--- config.mk ---
export PLATFORM = asap7
export DESIGN_NAME = calc_datapath
export DESIGN_NICKNAME = d
export VERILOG_FILES = /design/src/rtl/calc_datapath.sv
export SDC_FILE = /design/constraint.sdc
export NUM_CORES = 1
export LEC_CHECK = 0
export BUFFER_PORTS_ARGS = -buffer_cell BUFx4_ASAP7_75t_R
export CAP_MARGIN = 20
export CELL_PAD_IN_SITES_DETAIL_PLACEMENT = 0
export CELL_PAD_IN_SITES_GLOBAL_PLACEMENT = 1
export CORE_MARGIN = 1
export CORE_UTILIZATION = 40
export CORNER = WC
export DETAILED_ROUTE_END_ITERATION = 10
export PLACE_DENSITY = 0.81
export SYNTH_ARGS = -nofsm -noshare
export SYNTH_HDL_FRONTEND = slang
export SYNTH_SLANG_ARGS = --single-unit
--- constraint.sdc ---
# times in ps, capacitances in fF
create_clock -name clk -period 2430 [get_ports clk]
set_input_delay 486 -clock clk [delete_from_list [all_inputs] [get_ports clk]]
set_output_delay 486 -clock clk [all_outputs]
set_load 0.5 [all_outputs]
--- src/rtl/calc_datapath.sv ---
// Purpose : operand/opcode capture and ALU stage of the calculator; registers result and flags.
// Latency : result, flags and result_valid update one clk edge after the opcode load (hold=4'b0111).
// Backpressure: none; loads are single-cycle strobes from the sequencer and cannot be stalled.
//
// Ports:
//   clk, rst           clock (rising edge), asynchronous active-low reset
//   estado [1:0]       sequencer state: 0 wait_op1, 1 wait_op2, 2 wait_op, 3 show_result
//   hold [3:0]         sequencer load code, valid for the single transition cycle
//   data_in [W-1:0]    switch bus: operand value, or opcode in bits [1:0]
//   display_value      value for the 7-segment driver (combinational from estado/data_in/result_q)
//   flags [3:0]        {N,Z,C,V} of the registered result
//   result_valid       high while a computed result is held
//   op1_q, op2_q       latched operands
module calc_datapath #(
   parameter int W = 16
) (
   input  logic         clk,
   input  logic         rst,
   input  logic [1:0]   estado,
   input  logic [3:0]   hold,
   input  logic [W-1:0] data_in,
   output logic [W-1:0] display_value,
   output logic [3:0]   flags,
   output logic         result_valid,
   output logic [W-1:0] op1_q,
   output logic [W-1:0] op2_q
);

   localparam logic [3:0] HOLD_OP1 = 4'b0001;
   localparam logic [3:0] HOLD_OP2 = 4'b0011;
   localparam logic [3:0] HOLD_OPC = 4'b0111;

   localparam logic [1:0] OPC_ADD = 2'b00;
   localparam logic [1:0] OPC_SUB = 2'b01;
   localparam logic [1:0] OPC_AND = 2'b10;

   localparam logic [1:0] ST_WAIT_OP1 = 2'd0;
   localparam logic [1:0] ST_WAIT_OP2 = 2'd1;
   localparam logic [1:0] ST_WAIT_OP  = 2'd2;
   localparam logic [1:0] ST_SHOW     = 2'd3;

   logic [1:0]   opc_q;
   logic [W-1:0] result_q;
   logic [1:0]   estado_q;

   // opc_q is kept for debug visibility only; fold it into a sink so it is not flagged as dead.
   logic         unused_opc;
   assign unused_opc = ^opc_q;

   // ALU works on the live opcode from data_in, not the stale opc_q.
   logic [1:0]   alu_opc;
   logic [W:0]   sum_ext;
   logic [W:0]   diff_ext;
   logic [W-1:0] alu_res;
   logic         alu_c;
   logic         alu_v;
   logic [3:0]   alu_flags;

   assign alu_opc  = data_in[1:0];
   assign sum_ext  = {1'b0, op1_q} + {1'b0, op2_q};
   assign diff_ext = {1'b0, op1_q} - {1'b0, op2_q};

   always_comb begin
      alu_res = '0;
      alu_c   = 1'b0;
      alu_v   = 1'b0;
      case (alu_opc)
         OPC_ADD: begin
            alu_res = sum_ext[W-1:0];
            alu_c   = sum_ext[W];
            // same-sign operands producing a differently-signed result
            alu_v   = (op1_q[W-1] == op2_q[W-1]) && (alu_res[W-1] != op1_q[W-1]);
         end
         OPC_SUB: begin
            alu_res = diff_ext[W-1:0];
            // bit W of the extended difference is the borrow; C means no borrow
            alu_c   = ~diff_ext[W];
            alu_v   = (op1_q[W-1] != op2_q[W-1]) && (alu_res[W-1] != op1_q[W-1]);
         end
         OPC_AND: alu_res = op1_q & op2_q;
         default: alu_res = op1_q | op2_q;
      endcase
      alu_flags = {alu_res[W-1], (alu_res == '0), alu_c, alu_v};
   end

   always_ff @(posedge clk or negedge rst) begin
      if (!rst) begin
         op1_q        <= '0;
         op2_q        <= '0;
         opc_q        <= 2'b00;
         result_q     <= '0;
         flags        <= 4'b0000;
         result_valid <= 1'b0;
         estado_q     <= ST_WAIT_OP1;
      end else begin
         estado_q <= estado;
         case (hold)
            HOLD_OP1: op1_q <= data_in;
            HOLD_OP2: op2_q <= data_in;
            HOLD_OPC: begin
               opc_q        <= alu_opc;
               result_q     <= alu_res;
               flags        <= alu_flags;
               result_valid <= 1'b1;
            end
            default: ;
         endcase
         // Sequencer leaving show_result back to wait_op1 retires the result.
         if (hold != HOLD_OPC && estado_q == ST_SHOW && estado == ST_WAIT_OP1)
            result_valid <= 1'b0;
      end
   end

   always_comb begin
      display_value = data_in;
      case (estado)
         ST_WAIT_OP1, ST_WAIT_OP2: display_value = data_in;
         ST_WAIT_OP:               display_value = {{(W-2){1'b0}}, data_in[1:0]};
         ST_SHOW:                  display_value = result_q;
         default:                  display_value = data_in;
      endcase
   end

endmodule

==> results of run 1 <==
[worst max-delay path, cell delays in order]
cell	delay, ps
BUFx4_ASAP7_75t_R	55
INVx1_ASAP7_75t_R	101
AO21x1_ASAP7_75t_R	56
BUFx4_ASAP7_75t_R	38
[metrics by stage]
step | power [mW] | setup WS, ps | instances | util, % | hold slack (ps)
floorplan | 0.0875 | 1263 | 651 | - | 79.0
global placement | 0.0991 | 1206 | 785 | 45.8 | 82.5
detailed placement | 0.0997 | 1204 | 785 | 45.8 | 82.9
CTS | 0.111 | 1203 | 793 | 46.3 | 82.2
global route | 0.115 | 1194 | 793 | 46.3 | 87.1
finish | 0.111 | 1204 | 793 | 46.3 | 81.3
[area by class of cell]
cell class                 instances  area [um^2]  area share, %
timing repair buffer              80         8.05           9.51
tie                               54         2.36           2.79
tap                              100         2.92           3.45
inverter                          64         2.81           3.32
clock inverter                     2        0.146          0.172
multi-input combinational        433         47.2           55.8
sequential                        54         20.5           24.2
clock buffer                       6        0.685          0.810
[layer usage]
| metal | up-vias | share of wire, % |
|---|---|---|
| M7 | - | 0 |
| M6 | 0 | 0 |
| M5 | 0 | 1.7 |
| M4 | 37 | 8.3 |
| M3 | 335 | 49 |
| M2 | 3325 | 41 |
| M1 | 2185 | - |
[cells by family (layout without fill, tap and decap cells)]
group	count (synthesis)	in the layout	synth area share, %
other	1	54	0.0591
XOR/XNOR	24	24	5.22
flip-flops	54	54	27.6
buffers and inverters	110	152	8.58
adder cells (fa/ha/maj)	39	39	7.30
AO/OA/AOI/OAI	176	176	27.7
AND/OR/NAND/NOR	194	194	23.5
[report_power, final]
part	total, mW	internal (mW)	leakage (nW)	switching (mW)
registers	0.0326	0.0253	143	0.00720
logic	0.0668	0.0362	668	0.0299
clock network	0.0112	0.00430	13.7	0.00687
[worst max-delay path by stage]
| stage | startpoint | endpoint | slack (ps) | depth (start not counted) |
|---|---|---|---|---|
| 2_1_floorplan | data_in[0] | display_value[0] | 1263 | 4 |
| 3_3_place_gp | estado[1] | display_value[6] | 1206 | 4 |
| 3_5_place_dp | estado[1] | display_value[6] | 1204 | 4 |
| 4_1_cts | estado[1] | display_value[6] | 1203 | 4 |
| 5_1_grt | estado[1] | display_value[6] | 1194 | 4 |
| 6_report | estado[1] | display_value[6] | 1204 | 4 |
[cell usage in the layout (no fill, tap or decap), types with 3 or more instances in the layout]
| cell | Yosys | final |
|---|---|---|
| AND4x1_ASAP7_75t_R | 9 | 9 |
| AND2x2_ASAP7_75t_R | 36 | 36 |
| NOR2x1_ASAP7_75t_R | 17 | 17 |
| AOI21x1_ASAP7_75t_R | 11 | 11 |
| BUFx2_ASAP7_75t_R | 39 | 4 |
| XNOR2x2_ASAP7_75t_R | 13 | 13 |
| OR2x2_ASAP7_75t_R | 14 | 14 |
| OA21x2_ASAP7_75t_R | 52 | 52 |
| TIEHIx1_ASAP7_75t_R | 1 | 54 |
| DFFASRHQNx1_ASAP7_75t_R | 54 | 54 |
| OAI21x1_ASAP7_75t_R | 8 | 8 |
| BUFx4_ASAP7_75t_R | 0 | 81 |
| AND3x1_ASAP7_75t_R | 29 | 29 |
| AO21x1_ASAP7_75t_R | 43 | 43 |
| FAx1_ASAP7_75t_R | 4 | 4 |
| OR4x1_ASAP7_75t_R | 7 | 7 |
| AOI221x1_ASAP7_75t_R | 4 | 4 |
| INVx1_ASAP7_75t_R | 63 | 63 |
| NAND2x1_ASAP7_75t_R | 67 | 67 |
| AOI22x1_ASAP7_75t_R | 3 | 3 |
| XOR2x2_ASAP7_75t_R | 10 | 10 |
| AOI211x1_ASAP7_75t_R | 3 | 3 |
| OR3x1_ASAP7_75t_R | 10 | 10 |
| AO221x1_ASAP7_75t_R | 11 | 11 |
| OA222x2_ASAP7_75t_R | 3 | 3 |
| OA211x2_ASAP7_75t_R | 20 | 20 |
| AO22x1_ASAP7_75t_R | 7 | 7 |
| MAJx2_ASAP7_75t_R | 35 | 35 |
[state kept, by name (all words and copies together), names as in the netlist]
name          flops
op2_q            16
estado_q          2
result_q         15
result_valid      1
flags             4
op1_q            16
==> impl_summary.md, run 1 <==
Outcome
The flow ran to the end, and the final reports show no timing, DRC or antenna violations.

Global route
The overall overflow remaining after global route is 0. In the global route stage, M3 resource usage came out at 18.2%. The M2 usage is 22.0%. The number of global-route vias before repair is 5475. In the global route stage, overall resource usage came out at 9.00%. The first global-routing pass estimated 2830 um of wire. In this run the most used layer during global routing was M2. The pin count of the biggest net entering global routing is 55.

The M4 capacity usage during global routing is 2.04%.

Min path
The path class of the tightest hold or removal check is flop to flop. The worst hold path begins at result_q[8]. The number of stages on the worst hold path is 1. The end point of the most critical hold path is result_q[8].

Timing
The worst slew slack as a fraction of its limit is 21.7%. Clock skew on the completed layout was measured at 6.98 ps. The post-route clock period utilization is 50.4%. The final count of pins violating max slew is 0. The aggregate negative setup slack is 0 ps. The final-report setup violation count is 0.

The transition time at the pin with the least slew margin is 251 ps. The number of failing hold endpoints at the final stage is 0. The fmax is 816 MHz. The routed design could run at a clock period as short as 1226 ps. Setup repair after global routing left no endpoint under its margin.

Clocking
TritonCTS built the clock tree. At the later pin of the worst-skew pair, clock insertion delay measures 90 ps. Clock-pin slew was measured on the worst setup and hold paths at 45 ps. The post-CTS setup buffer count is 0. The total clock buffers created by CTS is 5.

The number of clock sinks is 54. The H-tree depth is 2. No sink is reached through more buffers than the 2 on the longest clock path.

The hold buffer count at CTS is 0. The number of cells upsized or downsized after cts is 0. The root buffer selected by CTS is BUFx4_ASAP7_75t_R.

Synth
For this run, the number of Yosys warnings is 1. The largest total area in the synthesized netlist belongs to DFFASRHQNx1_ASAP7_75t_R. Counting flops and latches in the post-synthesis netlist gives 54. The commonest cells after synthesis are NAND2x1_ASAP7_75t_R (67), INVx1_ASAP7_75t_R (63), DFFASRHQNx1_ASAP7_75t_R (54), OA21x2_ASAP7_75t_R (52), AO21x1_ASAP7_75t_R (43). In the post-synthesis netlist, the biggest area contributors are DFFASRHQNx1_ASAP7_75t_R (28%), NAND2x1_ASAP7_75t_R (7.9%), OA21x2_ASAP7_75t_R (7.2%), MAJx2_ASAP7_75t_R (6.2%), AO21x1_ASAP7_75t_R (5.1%). The sequential fraction of the synthesis area is 27.6%. The proportion of synthesized flip-flops having asynchronous set or reset is 100%. The average instance in the mapped netlist occupies 0.124 um^2. Summed over its instances, the top area cell type makes up 27.6% of the synthesized netlist area. NAND2x1_ASAP7_75t_R is the most common cell in the netlist. In the synthesized netlist the dominant register cell turns out to be DFFASRHQNx1_ASAP7_75t_R. The instance count of the mapped netlist is 598.

After synthesis the cells add up to 74.1 um^2. Counting distinct cell types in the post-synthesis netlist gives 42.

Route
The routed length on M3 is 883 um. The via-per-instance ratio is 7.42. The number of optimization iterations in the first detailed-route pass is 4.

In the final routing, the length of wire on M2 measures 744 um. In the routed design, unresolved DRC markers number 0. Summed over all nets, wire length on M4 after detailed routing comes to 150 um. After detailed routing, the average wire length per cell comes to 2.28 um.

The total detailed-routing wirelength is 1810 um. The first routing iteration left 186 violations. The number of vias after detailed routing is 5882.

The count of nets left with antenna violations once routing finished came out at 0.

Cells and area
After routing the design area is 84.6 um^2. The number of diodes is 0. The net total in the final layout is 720. Of the cells placed in the final design, the portion with a size suffix greater than 1 is 40.4%. The layout filler cell count is 1016. The area growth from synthesis to layout is 14.3%.

Placement
The placed wire-length estimate after detailed placement is 1340 um. The last weighted congestion value of the routability-driven placer is 0.572. Port buffering added 76 buffers. After detailed placement, the total cell area comes to 83.8 um^2.

Floorplanning
The floorplan step set the die width to 15.6 um. The floorplan has 50 rows. The total area inside the core boundary comes to 183 um^2. For this design the top-level I/O count stands at 77. The floorplan step defined a die boundary enclosing 244 um^2. The initial utilization of the core area, before any placement, comes to 40.5%. The die is 15.6 um tall.

Critical path
The startpoint identified for the worst register-to-register timing path is op1_q[2]. The worst setup path is of the input port to output pin kind. The cell count of the worst reg-to-reg path is 17. The worst register-to-register path ends at flags[2].

The minimum setup slack among reg-to-reg paths is 1406 ps. STA puts the critical path data arrival time at 740 ps. STA classifies the critical path endpoint as an output pin. The required time of the worst setup path is 1944 ps. The startpoint type of the worst setup path is an input port. The worst-path maximum fanout is 17.

Pwr
The power per standard cell area is 1310 nW/um^2. For this design the static power due to leakage is 825 nW. VDD sags by at most 0.356 mV.

Flow run
Across the run, the number of max-cap violations was 0.
(Power assumes the default switching activity.)
==> inputs of run 2 (changes only) <==
- ABC_AREA: default -> 1
- PLACE_DENSITY: 0.81 -> 0.84
- clock period: 2430 -> 1010 ps (I/O delays scaled with it)
==> impl_summary.md, run 2 <==
Pwr
The relative contribution of sequential cells to total power is 25.6% (-3.9 points). The maximum vdd drop is 1.11 mV (+210%). The power per standard cell area is 3390 nW/um^2 (+160%). The internal power component is 0.153 mW (+130%). The combinational fraction of design power is 65.6% (+5.2 points).

The part of the total power dissipated in the clock network is 8.9% (-1.2 points). The switching component of the power is 0.139 mW (+220%). The static power due to leakage is 810 nW (-1.8%). The fraction of power spent switching nets is 47.6% (+7.8 points). The post-route total power is 0.293 mW (+170%).

Critical path
STA classifies the critical path endpoint as a flop. The required time of the worst setup path is 1070 ps (-874 ps). The startpoint type of the worst setup path is a flop. The worst-path maximum fanout is 8 (-9). The arrival time at the worst endpoint came to 867 ps (+127 ps). The critical path is of the flop to flop type.

Synth
The sequential fraction of the synthesis area is 27.1% (-0.53 points). The proportion of synthesized flip-flops having asynchronous set or reset came to 100% (unchanged). Summed over all instances, the cell type with the most area after synthesis is DFFASRHQNx1_ASAP7_75t_R. The register bit total from synthesis is 54 (unchanged).

The number of distinct library cells after synthesis is 34 (-19%). The area fraction of the dominant cell type after synthesis is 27.1% (-0.53 points). The synthesized area is 75.5 um^2 (+2.0%).

For this run, the leading register cell type out of synthesis is DFFASRHQNx1_ASAP7_75t_R. The average size of a mapped cell was 0.119 um^2 (-4.3%). The number of warnings printed during yosys synthesis is 1 (unchanged). The most common cell in the synthesized netlist is NOR2x1_ASAP7_75t_R. The instance count of the mapped netlist is 637 (+6.5%).

Sorting the synthesized cells by area gives the leading types as DFFASRHQNx1_ASAP7_75t_R (27%), NOR2x1_ASAP7_75t_R (12%), AO21x1_ASAP7_75t_R (9.2%), AOI21x1_ASAP7_75t_R (6.9%), OAI21x1_ASAP7_75t_R (5.7%). Sorting the synthesized cells by how often they occur yields NOR2x1_ASAP7_75t_R (106), INVx1_ASAP7_75t_R (87), AO21x1_ASAP7_75t_R (79), DFFASRHQNx1_ASAP7_75t_R (54), AOI21x1_ASAP7_75t_R (45).

Clocking
The number of clock sinks was 54 (unchanged). The later-pin clock latency in the skew report came to 88 ps (about the same). The H-tree depth is 2 (unchanged). The hold buffer count at CTS is 0 (unchanged). The TritonCTS clock tree is built. The deepest clock path buffer count was 2 (unchanged).

The root buffer selected by CTS is BUFx4_ASAP7_75t_R. The total clock buffers created by CTS is 5 (unchanged). The number of cells upsized or downsized after cts is 0 (unchanged).

The post-CTS setup buffer count is 0 (unchanged). The CTS clock-pin slew for the worst setup and hold paths is 49 ps (+4 ps).

Cells and area
The share of post-route cells with drive strength above 1 is 25.1% (-15 points). The net total in the final layout is 768 (+6.7%). The top cell types in the final layout, fill and taps aside, are NOR2x1_ASAP7_75t_R (106), INVx1_ASAP7_75t_R (87), BUFx4_ASAP7_75t_R (81). The number of cells in the finished layout apart from fillers is 841 (+6.1%). Leaving out fill and tap cells, the most frequent cell in the layout is NOR2x1_ASAP7_75t_R. The number of diodes is 0 (unchanged). In the final layout, the registers with the most flip-flops are op1_q x16, op2_q x16, result_q x15. The layout overhead on the synthesized area is 14.3% (about the same).

Flow run
The max capacitance violation total was 0 (unchanged).

Floorplanning
The core region area is 184 um^2 (+0.80%). The number of I/O pins came to 77 (unchanged). The effective utilization at floorplan is 40.9% (+0.47 points). The die footprint was 248 um^2 (+1.7%). The chip height is 15.7 um (+0.85%). The die extent in x is 15.7 um (+0.85%). The standard-cell row count came to 50 (unchanged).

Timing
The final critical delay including setup and external delays is 807 ps. The number of failing hold endpoints at the final stage was 0 (unchanged). The aggregate negative setup slack is 0 ps (unchanged). Static timing analysis puts the maximum clock frequency at 1240 MHz. The transition time at the pin with the least slew margin is 229 ps (-21.7 ps). The final count of pins violating max slew is 0 (unchanged). The final-report setup violation count is 0 (unchanged).

The final setup skew is 6.79 ps (-0.193 ps). The worst slew slack as a fraction of its limit is 28.5% (+6.8 points). Setup repair after global routing left no endpoint under its margin.

Of the available clock period, the critical path in the final layout requires 79.9%. The worst-case hold slack came to 100 ps (+19.0 ps).

Route
The total detailed-routing wirelength is 1760 um (-2.6%). The average detailed-routed wire length per instance came to 2.10 um (-8.2%). The wire length on M2 is 671 um (-9.8%). The via-per-instance ratio is 6.84 (-7.8%). The number of vias after detailed routing is 5750 (-2.2%). The number of optimization iterations in the first detailed-route pass came to 3 (-1).

The number of remaining DRC errors was 0 (unchanged). The number of nets with antenna violations after detailed routing is 0 (unchanged). The count of routing violations after the opening detailed-route iteration is 96 (-48%). The sum of M4 wire segment lengths after detailed routing is 151 um (+0.67%). The routed length on M3 was 882 um (-0.11%).

Placement
The placed wire-length estimate after detailed placement is 1450 um (+7.9%). The instance count after placement with tap cells included is 833 (+6.1%). The last weighted congestion value of the routability-driven placer is 0.576 (+0.70%). The count of input and output buffers is 76 (unchanged).

Global route
The overall track demand over capacity in global routing came to 8.84% (-0.17 points). The pin count of the biggest net entering global routing is 55 (unchanged). The number of global-route vias before repair came to 5377 (-1.8%). The overall overflow remaining after global route is 0 (unchanged). The first-pass GRT wire length came to 2800 um (-1.2%).

Outcome
The run finished with clean final reports.

Min path
The class of the most critical hold timing path is flop to flop.
==> run 2: changes by cell type in the layout (fill, tap and decap cells not counted), sizes merged, moves of 10 or more <==
cell	change
NOR2	+95
OA21	-44
AO21	+37
INV	+36
AOI21	+34
OAI21	+29
MAJ	-27
AND3	-24
OA211	-20
NAND2	-17
OR2	-14
AO22	+10
AO221	-10
==> run 2: final cells by class <==
cell class	count	area, um^2
multi-input combinational	446	47.0
tie	54	2.36
inverter	100	4.59
fill	978	98.1
clock buffer	5	0.510
timing repair buffer	79	7.98
clock inverter	3	0.496
sequential	54	20.5
tap	100	2.92
==> run 2: layer usage <==
| layer | vias up | share of wire, % | global-route usage [%] |
|---|---|---|---|
| M7 | - | 0 | 0 |
| M1 | 2168 | - | - |
| M5 | 0 | 3.2 | 1.91 |
| M2 | 3219 | 38 | 21.0 |
| M4 | 65 | 8.6 | 1.53 |
| M3 | 298 | 50 | 18.4 |
| M6 | 0 | 0 | 0 |
==> run 2: kinds of logic (layout without fill, tap and decap cells) <==
| family | count (synthesis) | after routing | share of synthesized area, % |
|---|---|---|---|
| compound gates | 195 | 195 | 27.6 |
| buf+inv | 136 | 187 | 10.6 |
| fa+ha+maj | 12 | 12 | 2.47 |
| other cells | 1 | 54 | 0.0579 |
| xor+xnor | 24 | 24 | 5.10 |
| simple gates | 215 | 215 | 27.1 |
| flops | 54 | 54 | 27.1 |
==> run 2: worst paths after layout <==
path / from / to / slack, ps / cells past startpoint
min reg2reg: result_valid / result_valid / 100 / 2
max: op2_q[2] / flags[2] / 203 / 21
max in group asynchronous: rst / op2_q[10] / 801 / 1
max reg2reg: op2_q[2] / flags[2] / 203 / 21
min: result_valid / result_valid / 100 / 2
min in group asynchronous: rst / op2_q[2] / 138 / 1
==> run 2: power groups by stage <==
stage | logic, mW | clock network (mW) | registers, mW
4_1_cts | 0.193 | 0.0266 | 0.0749
3_5_place_dp | 0.192 | 0 | 0.0762
3_3_place_gp | 0.190 | 0 | 0.0756
2_1_floorplan | 0.170 | 0 | 0.0673
6_report | 0.192 | 0.0260 | 0.0749
5_1_grt | 0.203 | 0.0280 | 0.0759
==> run 2: critical path, cell delays in order, from the launching register on <==
cell and delay [ps]:
DFFASRHQNx1_ASAP7_75t_R 156, INVx3_ASAP7_75t_R 27, NOR2x1_ASAP7_75t_R 32, AOI21x1_ASAP7_75t_R 24, AOI21x1_ASAP7_75t_R 38, INVx1_ASAP7_75t_R 31, NOR2x2_ASAP7_75t_R 25, OAI21x1_ASAP7_75t_R 18
NAND2x1_ASAP7_75t_R 29, AO21x1_ASAP7_75t_R 58, FAx1_ASAP7_75t_R 79, NOR2x1_ASAP7_75t_R 31, AO21x1_ASAP7_75t_R 40, NOR2x1_ASAP7_75t_R 26, NAND2x1_ASAP7_75t_R 21, NOR2x1_ASAP7_75t_R 19
NAND2x1_ASAP7_75t_R 18, NOR3x1_ASAP7_75t_R 23, NAND3x1_ASAP7_75t_R 21, NOR2x1_ASAP7_75t_R 20, NAND2x1_ASAP7_75t_R 18, OAI21x1_ASAP7_75t_R 19
==> run 2: per-stage QoR <==
step	setup slack, ps	instance area (um^2)	utilization (%)
CTS	210	86.4	46.8
floorplan	284	77.8	-
finish	203	86.4	46.8
global route	172	86.4	46.8
detailed placement	218	85.4	46.3
global placement	238	85.4	46.3
==> inputs of run 3 (changes only) <==
- PLACE_DENSITY: 0.84 -> 0.82
- clock period: 1010 -> 840 ps (I/O delays scaled with it)
==> impl_summary.md, run 3 (synthesized netlist as in run 2, its figures left out) <==
Route
The via-per-instance ratio is 6.68 (-2.3%). The number of vias after detailed routing was 5675 (-1.3%). The number of optimization iterations in the first detailed-route pass is 4 (+1).

The total detailed-routing wirelength is 1740 um (-1.5%). The number of remaining DRC errors is 0 (unchanged). The number of nets with antenna violations after detailed routing is 0 (unchanged). The count of routing violations after the opening detailed-route iteration came to 90 (-6.3%). The average detailed-routed wire length per instance is 2.04 um (-2.5%).

Global route
The pin count of the biggest net entering global routing is 55 (unchanged). The overall overflow remaining after global route is 0 (unchanged). The number of global-route vias before repair was 5308 (-1.3%). The first-pass GRT wire length came to 2710 um (-3.0%). The overall track demand over capacity in global routing came to 8.52% (-0.31 points).

Critical path
The cell depth of the worst setup path was 18 (-14%). The cell count of the worst reg-to-reg path is 18 (-14%). Counting stages on the worst path, the most repeated cell is NOR2x1_ASAP7_75t_R. The most critical setup path has its startpoint at op2_q[14].

The critical path is of the flop to flop type. The critical path goes through NOR2x1 > NOR2x1 > INVx1 > AND3x1 > AO221x1 > AO21x1 > FAx1 > NOR2x1 > AO21x1 > NOR2x1 > NAND2x1 > NOR2x1 > NAND2x1 > NOR3x1 > NAND3x1 > NOR2x1 > NAND2x1 > OAI21x1. The required time of the worst setup path is 899 ps (-171 ps).

The minimum setup slack among reg-to-reg paths was 59 ps (-145 ps). The highest cell delay on the worst timing path was 123 ps (-33 ps). The worst-path maximum fanout was 5 (-3).

The count of buffer and inverter cells on the critical path is 1 (-1). The startpoint identified for the worst register-to-register timing path is op2_q[14]. The startpoint type of the worst setup path is a flop. The slowest library cell on the worst path is DFFASRHQNx1_ASAP7_75t_R. The most critical setup path has its endpoint at flags[2]. The family with the most delay on the worst path is simple AND/OR/NAND/NOR gates. The element type at the critical path end is a flop. The arrival time at the worst endpoint is 840 ps (-27 ps). The worst register-to-register path ends at flags[2].

Floorplanning
The effective utilization at floorplan is 40.9% (unchanged). The core region area is 184 um^2 (unchanged). The standard-cell row count is 50 (unchanged). The die footprint came to 248 um^2 (unchanged).

The die extent in x is 15.7 um (unchanged). The number of I/O pins came to 77 (unchanged). The chip height is 15.7 um (unchanged).

Cells and area
The number of diodes is 0 (unchanged). The share of post-route cells with drive strength above 1 is 26.0% (+0.90 points). The most common library cell in the layout ignoring fill and taps is NOR2x1_ASAP7_75t_R. The area of all sequential standard cells is 20.5 um^2 (unchanged).

The library cells used most frequently in the layout, excluding fill and tap cells, are NOR2x1_ASAP7_75t_R (106), INVx1_ASAP7_75t_R (87), BUFx4_ASAP7_75t_R (81). The largest registers in the layout are op1_q x16, op2_q x16, result_q x15. The layout filler cell count was 990 (+1.2%). The area occupied by multi-input gates is 47.0 um^2 (unchanged). The layout overhead on the synthesized area is 14.9%. The utilization after layout is 47.0% (+0.21 points). The net total in the final layout came to 777 (+1.2%).

Timing
The number of failing hold endpoints at the final stage is 0 (unchanged). The final count of pins violating max slew came to 0 (unchanged). The worst slew slack as a fraction of its limit is 24.0% (-4.4 points).

The fmax came to 1280 MHz (+3.2%). The post-route clock period utilization is 93.0% (+13 points). Setup repair after global routing left no endpoint under its margin. The transition time at the pin with the least slew margin is 243 ps (+14.2 ps). The final-report setup violation count is 0 (unchanged). The aggregate negative setup slack is 0 ps (unchanged). The final critical delay including setup and external delays was 781 ps (-25.2 ps). The final setup skew is 5.78 ps (-1.01 ps).

Clocking
The post-CTS setup buffer count is 0 (unchanged). The number of clock sinks is 54 (unchanged). The hold buffer count at CTS is 0 (unchanged). The CTS clock-pin slew for the worst setup and hold paths came to 47 ps (-2 ps). The total clock buffers created by CTS is 5 (unchanged). The deepest clock path buffer count is 2 (unchanged). The root buffer selected by CTS is BUFx4_ASAP7_75t_R.

The TritonCTS clock tree is built. The H-tree depth was 2 (unchanged). The number of cells upsized or downsized after cts is 0 (unchanged). The later-pin clock latency in the skew report is 86 ps (-2 ps).

Outcome
The flow ran to the end, and the final reports show no timing, DRC or antenna violations.

Placement
The count of input and output buffers is 76 (unchanged). The last weighted congestion value of the routability-driven placer is 0.581 (+0.89%). The placed wire-length estimate after detailed placement is 1450 um (about the same).

Pwr
The static power due to leakage was 817 nW (+0.85%). The maximum vdd drop is 0.958 mV (-14%). The post-route total power is 0.352 mW (+20%). The power per standard cell area came to 4050 nW/um^2 (+19%).

Flow run
The max capacitance violation total is 0 (unchanged).

Min path
The min-delay analysis places its worst path in the category input port to flop.
[run 3: cell count changes in the layout (fill, tap and decap cells not counted), sizes merged]
cell     previous run  this run
BUF                84        94
CKINVDC             1         0
[run 3: how the worst min path moves through the flow]
stage | from | end | slack (ps) | cells past startpoint
6_report | estado[0] | estado_q[0] | 88 | 1
3_5_place_dp | result_q[5] | result_q[5] | 101 | 2
5_1_grt | estado[0] | estado_q[0] | 81 | 1
2_1_floorplan | result_q[7] | result_q[7] | 98 | 2
4_1_cts | estado[0] | estado_q[0] | 86 | 1
3_3_place_gp | result_valid | result_valid | 101 | 2
[run 3: power breakdown]
group / total [mW] / leakage [nW] / switching [mW] / internal, mW
combinational: 0.236 / 679 / 0.131 / 0.105
clock: 0.0293 / 11.7 / 0.0190 / 0.0103
sequential: 0.0862 / 126 / 0.0158 / 0.0703
[run 3: routing by layer]
metal  up-vias  wire, um  global-route usage (%)
M4          64       137                    1.17
M7           -         0                       0
M1        2187         -                       -
M5           0        63                    2.06
M6           0         0                       0
M3         279       858                    17.7
M2        3145       677                    20.3
[run 3: cell type report]
class / instances / area share [%]
multi-input cells: 446 / 54.2
flip-flops and latches: 54 / 23.6
repair buffers: 88 / 9.95
inverters: 100 / 5.29
well taps: 100 / 3.36
tie cells: 54 / 2.72
clock buffers: 6 / 0.672
clock inverters: 2 / 0.185
[run 3: through the flow]
step	worst slack, ps	hold WS [ps]	area [um^2]	cells
global placement	86.6	101	86.0	842
CTS	62.0	86.5	86.8	850
floorplan	114	98.4	77.8	690
global route	23.4	80.8	86.8	850
detailed placement	68.1	101	86.0	842
finish	58.7	88.2	86.8	850
